### config.mk
export PLATFORM = ihp-sg13g2
export DESIGN_NAME = dff_piso_tx
export DESIGN_NICKNAME = d
export VERILOG_FILES = /design/src/rtl/dff_piso_pkg.sv /design/src/rtl/piso_shreg.sv /design/src/rtl/dff_piso_tx.sv
export SDC_FILE = /design/constraint.sdc
export NUM_CORES = 1
export LEC_CHECK = 0
export BUFFER_PORTS_ARGS = -buffer_cell sg13g2_buf_1
export CAP_MARGIN = 0
export CORE_AREA = 20 20 83 86
export CTS_BUF_LIST = sg13g2_buf_16
export CTS_CLUSTER_DIAMETER = 80
export DETAILED_ROUTE_END_ITERATION = 16
export DIE_AREA = 0 0 103 106
export HOLD_SLACK_MARGIN = 0.12
export SYNTH_ARGS = -nofsm -noshare
export SYNTH_HDL_FRONTEND = slang
export SYNTH_SLANG_ARGS = --single-unit
### constraint.sdc
create_clock -name clk -period 1.3 [get_ports clk]
set_clock_uncertainty 0.2 [all_clocks]
set_input_delay 0.26 -clock clk [delete_from_list [all_inputs] [get_ports clk]]
set_output_delay 0.26 -clock clk [all_outputs]
set_load 0.02 [all_outputs]
### src/rtl/dff_piso_pkg.sv
// Shared types and helpers for the flip-flop serial link transmitter.
package dff_piso_pkg;

   typedef enum logic {IDLE, SHIFT} piso_state_t;

   // Width of the bit counter for a WIDTH-bit word.
   function automatic int cnt_w(input int width);
      return $clog2(width);
   endfunction

endpackage

### src/rtl/piso_shreg.sv
// Parallel-load shift register with enable-gated zero-fill shift toward the
// output end; exposes only the bit currently at the output end.
module piso_shreg
   import dff_piso_pkg::*;
#(
   parameter int WIDTH     = 8,
   parameter int MSB_FIRST = 1
) (
   input  logic             clk,
   input  logic             rst,
   input  logic             i_load,
   input  logic             i_shift,
   input  logic [WIDTH-1:0] i_data,
   output logic             o_bit
);

   logic [WIDTH-1:0] r_q;

   // Clear on reset, load takes priority over shift, otherwise hold.
   always_ff @(posedge clk) begin
      if (!rst)
         r_q <= '0;
      else if (i_load)
         r_q <= i_data;
      else if (i_shift) begin
         if (MSB_FIRST != 0)
            r_q <= {r_q[WIDTH-2:0], 1'b0};
         else
            r_q <= {1'b0, r_q[WIDTH-1:1]};
      end
   end

   assign o_bit = (MSB_FIRST != 0) ? r_q[WIDTH-1] : r_q[0];

endmodule

### src/rtl/dff_piso_tx.sv
// Serial transmitter: accepts a word over valid/ready and shifts it out one
// bit per ser_en cycle with valid/last framing. Back-to-back words reload on
// the last bit so there is no idle gap between them.
module dff_piso_tx
   import dff_piso_pkg::*;
#(
   parameter int WIDTH     = 8,
   parameter int MSB_FIRST = 1
) (
   input  logic             clk,
   input  logic             rst,
   input  logic             load_valid,
   output logic             load_ready,
   input  logic [WIDTH-1:0] load_data,
   input  logic             ser_en,
   output logic             ser_out,
   output logic             ser_valid,
   output logic             ser_last,
   output logic             busy
);

   localparam int            CW   = cnt_w(WIDTH);
   localparam logic [CW-1:0] LAST = CW'(WIDTH - 1);

   piso_state_t   r_state, w_state_nxt;
   logic [CW-1:0] r_cnt, w_cnt_nxt;
   logic          w_load, w_shift, w_bit, w_at_last;

   assign w_at_last = (r_cnt == LAST);

   piso_shreg #(.WIDTH(WIDTH), .MSB_FIRST(MSB_FIRST)) u_shreg (
      .clk     (clk),
      .rst     (rst),
      .i_load  (w_load),
      .i_shift (w_shift),
      .i_data  (load_data),
      .o_bit   (w_bit)
   );

   // State and bit counter registers; reset abandons any word in flight.
   always_ff @(posedge clk) begin
      if (!rst) begin
         r_state <= IDLE;
         r_cnt   <= '0;
      end else begin
         r_state <= w_state_nxt;
         r_cnt   <= w_cnt_nxt;
      end
   end

   // Next state, counter, handshake and shift-register controls.
   always_comb begin
      w_state_nxt = r_state;
      w_cnt_nxt   = r_cnt;
      load_ready  = 1'b0;
      w_load      = 1'b0;
      w_shift     = 1'b0;
      case (r_state)
         IDLE: begin
            load_ready = 1'b1;
            if (load_valid) begin
               w_load      = 1'b1;
               w_cnt_nxt   = '0;
               w_state_nxt = SHIFT;
            end
         end
         SHIFT: begin
            if (ser_en) begin
               if (w_at_last) begin
                  // Last bit leaving: take the next word now if one is offered.
                  load_ready = 1'b1;
                  if (load_valid) begin
                     w_load    = 1'b1;
                     w_cnt_nxt = '0;
                  end else begin
                     w_state_nxt = IDLE;
                  end
               end else begin
                  w_shift   = 1'b1;
                  w_cnt_nxt = r_cnt + 1'b1;
               end
            end
         end
         default: w_state_nxt = IDLE;
      endcase
      // During reset nothing is accepted.
      if (!rst) begin
         load_ready = 1'b0;
         w_load     = 1'b0;
         w_shift    = 1'b0;
      end
   end

   assign busy      = (r_state == SHIFT);
   assign ser_valid = busy;
   assign ser_last  = busy && w_at_last;
   assign ser_out   = busy ? w_bit : 1'b0;

endmodule

==> results.md <==
- Critical path data arrival time: 750 ps
- Syn avg cell area: approximately 16 um^2
- H-tree levels: 1
- Leak: between 100 and 150 nW
- Vias/cell: 5.02
- Syn. warnings: 1
- Fin. max-slew vios: 0
- Die Ht: 106 um
- Worst path bufs/invs: 1
- Gate count of the mapped netlist: around 80
- Overall Global Routing Usage: 0.0324
- # Post-CTS Setup Buffers: 0
- Critical Path Stages: 3
- Placer Congestion: about 0.5
- Register area share after synthesis: 0.467
- Comb pwr share: 0.085
- Max-fanout violation count: 0
- End of the critical path: ser_last
- Critical Path Start Type: flop
- Post-layout utilization of the core: 0.451
- Synth area leader: dfrbpq_1
- IO Count: 17
- Final worst-path cycle share: 0.929
- Placed cell areas: around 0.0015 mm^2
- Worst Path Required: 840 ps
- Post-Route Setup TNS: 0 ps
- Setup slack, reg-to-reg: about 120 ps
- Worst-skew pair later-pin latency: ~120 ps
- # rows: 16
- Number of cells on the worst reg-to-reg path: 5
- Final nets: about 140
- Most frequent cells in the layout: buf_1 (23), a21oi_1 (12), tiehi (12)
- Initial antenna violation count: 0
- Congestion Overflow GR: 0
- DRC: 0
- Share of cells above drive strength 1: 0.0826
- Antenna diode count: 0
- Average wire per standard cell: around 19 um
- Commonest non-fill, non-tap cell in the layout: buf_1
- Cell Area, Synth: around 0.0013 mm^2
- Crit. End Element: output pin
- Port buffer count: 16
- Reg2reg end: u_shreg.r_q[7]
- Crit path max fanout: 7
- Flop pwr share: 0.501
- Tapcells inserted: 0
- Routed Antenna Nets: 0
- Top cells by area, synth: dfrbpq_1 (47%), a21oi_1 (8.6%), mux2_1 (8.6%)
- Hpwl dp: around 1.8 mm
- Cells along the critical path: and3_1 > and2_1 > buf_1
- Share of the synthesized area in the top cell type: 0.467
- Die ar.: approximately 0.011 mm^2
- Synthesis-to-finish area growth: 35.3%
- Core ar.: 0.00377 mm^2
- Synth unique cells: 23
- Max Cap Viol: 0
- Starting DRT DRC Count: 25
- CP startpoint: r_cnt[0]
- Initial core utilization: 0.334
- Final setup fails: 0
- Seq cells post-synth: 12
- Switch share: 0.151
- Status: finished clean
- Vias: 607
- Clock share of power: 0.413
- Worst min path class: flop to flop
- Reg2reg start: r_cnt[0]
- Root Driver: buf_16
- Least-Margin Pin Slew: ~160 ps
- CP max stage cell: dfrbpq_2
- Cell Pwr Density: 626 mW/mm^2
- Cell family with most CP delay: simple AND/OR/NAND/NOR gates
- CTS sink count: 12
- Cts bufs inserted: 3
- Final instance area: 0.00170 mm^2
- Slew headroom: 0.936
- Clock buffer depth: 2
- Vias in the first global route: roughly 660
- Internal power: 906 uW
- Reg clk slew, reported paths: approximately 20 ps
- First-pass GRT wire length: just under 4 mm
- Pin count of the biggest net entering global routing: 9
- Die X: ~100 um
- Max incr delay on CP: approximately 220 ps
- Critical path type: flop to output pin
- Fin. Hold Viols: 0
- Max Fclk: 828 MHz
- Peak supply drop: 2.28 mV
- Drt pass-1 iters: 2
- Total routed wirelength: approximately 2.3 mm
- Net Switching: ~160 uW
- Primary FF master, synth: dfrbpq_1
- Fin crit period: between 1000 and 1500 ps
- TritonCTS clock tree: built
- RSZ-0062 raised after global routing: false
==> power by group through the flow <==
stage	Sequential (mW)	Clock, mW	Combinational (mW)
after floorplan	0.537	0	0.0555
final	0.535	0.441	0.0912
after global placement	0.538	0	0.0827
after global routing	0.536	0.465	0.103
after detailed placement	0.538	0	0.0834
after CTS	0.534	0.447	0.0902
==> cells by family (layout without fill, tap and decap cells) <==
| logic type | Yosys count | in the layout | synth area share |
|---|---|---|---|
| buf+inv | 13 | 42 | 0.0735 |
| simple gates | 25 | 25 | 0.177 |
| compound gates | 22 | 22 | 0.167 |
| xor+xnor | 2 | 2 | 0.0231 |
| other cells | 1 | 12 | 0.00576 |
| mux | 6 | 6 | 0.0865 |
| flops | 12 | 12 | 0.467 |
==> area by class of cell <==
cell class	count	area [um^2]
inverters	10	54.4
fillers	230	2070
flip-flops and latches	12	591
multi-input cells	55	572
tie cells	12	87.1
clock buffers	3	136
repair buffers	29	263
==> per-layer routing <==
layer / routed length (um) / global-route usage
Metal5: 0 / 0
Metal4: 3 / 0
Metal3: 921 / 0.0458
Metal2: 1370 / 0.0906
==> stage by stage <==
step / hold slack (ps) / total power, mW / cells / worst slack, ps
after floorplan: 81.9 / 0.592 / 92 / 136
final: 127 / 1.07 / 121 / 91.8
after global placement: 105 / 0.620 / 115 / 54.9
after CTS: 140 / 1.07 / 121 / 21.7
after global routing: 156 / 1.10 / 121 / 12.8
after detailed placement: 102 / 0.621 / 115 / 30.8
==> cells in the mapped netlist, types with 2 or more instances <==
cell type / number
nand4_1: 2
mux2_1: 6
and2_1: 2
dfrbpq_1: 12
nand2_1: 6
nor2b_1: 3
buf_1: 2
nor2_1: 4
inv_1: 10
o21ai_1: 6
a21oi_1: 12
a22oi_1: 3
nand3_1: 3
==> worst min-delay path, cell delays in order, from the launching register on <==
cell and delay, ps:
dfrbpq_2 200, nor2b_1 60, nor3_1 40
==> flip-flops by register name, indices dropped and copies added, names as in the netlist <==
signal / flops
busy: 1
r_cnt: 3
u_shreg.r_q: 8
==> timing repair <==
item | 4_1_cts | 5_1_grt
hold endpoints to repair | 2 | 0
gates resized for setup | 0 | 3
setup endpoints to repair | 0 | 8
hold buffers | 3 | 0
==> worst min-delay path by stage <==
stage | startpoint | end | slack, ps | cells after the start
detailed placement | u_shreg.r_q[0] | u_shreg.r_q[0] | 100 | 2
CTS | u_shreg.r_q[5] | u_shreg.r_q[6] | 140 | 2
finish | r_cnt[2] | r_cnt[2] | 130 | 2
global route | load_data[7] | u_shreg.r_q[7] | 160 | 3
global placement | u_shreg.r_q[0] | u_shreg.r_q[0] | 100 | 2
floorplan | u_shreg.r_q[0] | u_shreg.r_q[0] | 80 | 2
Power figures use the tool's default switching activity.
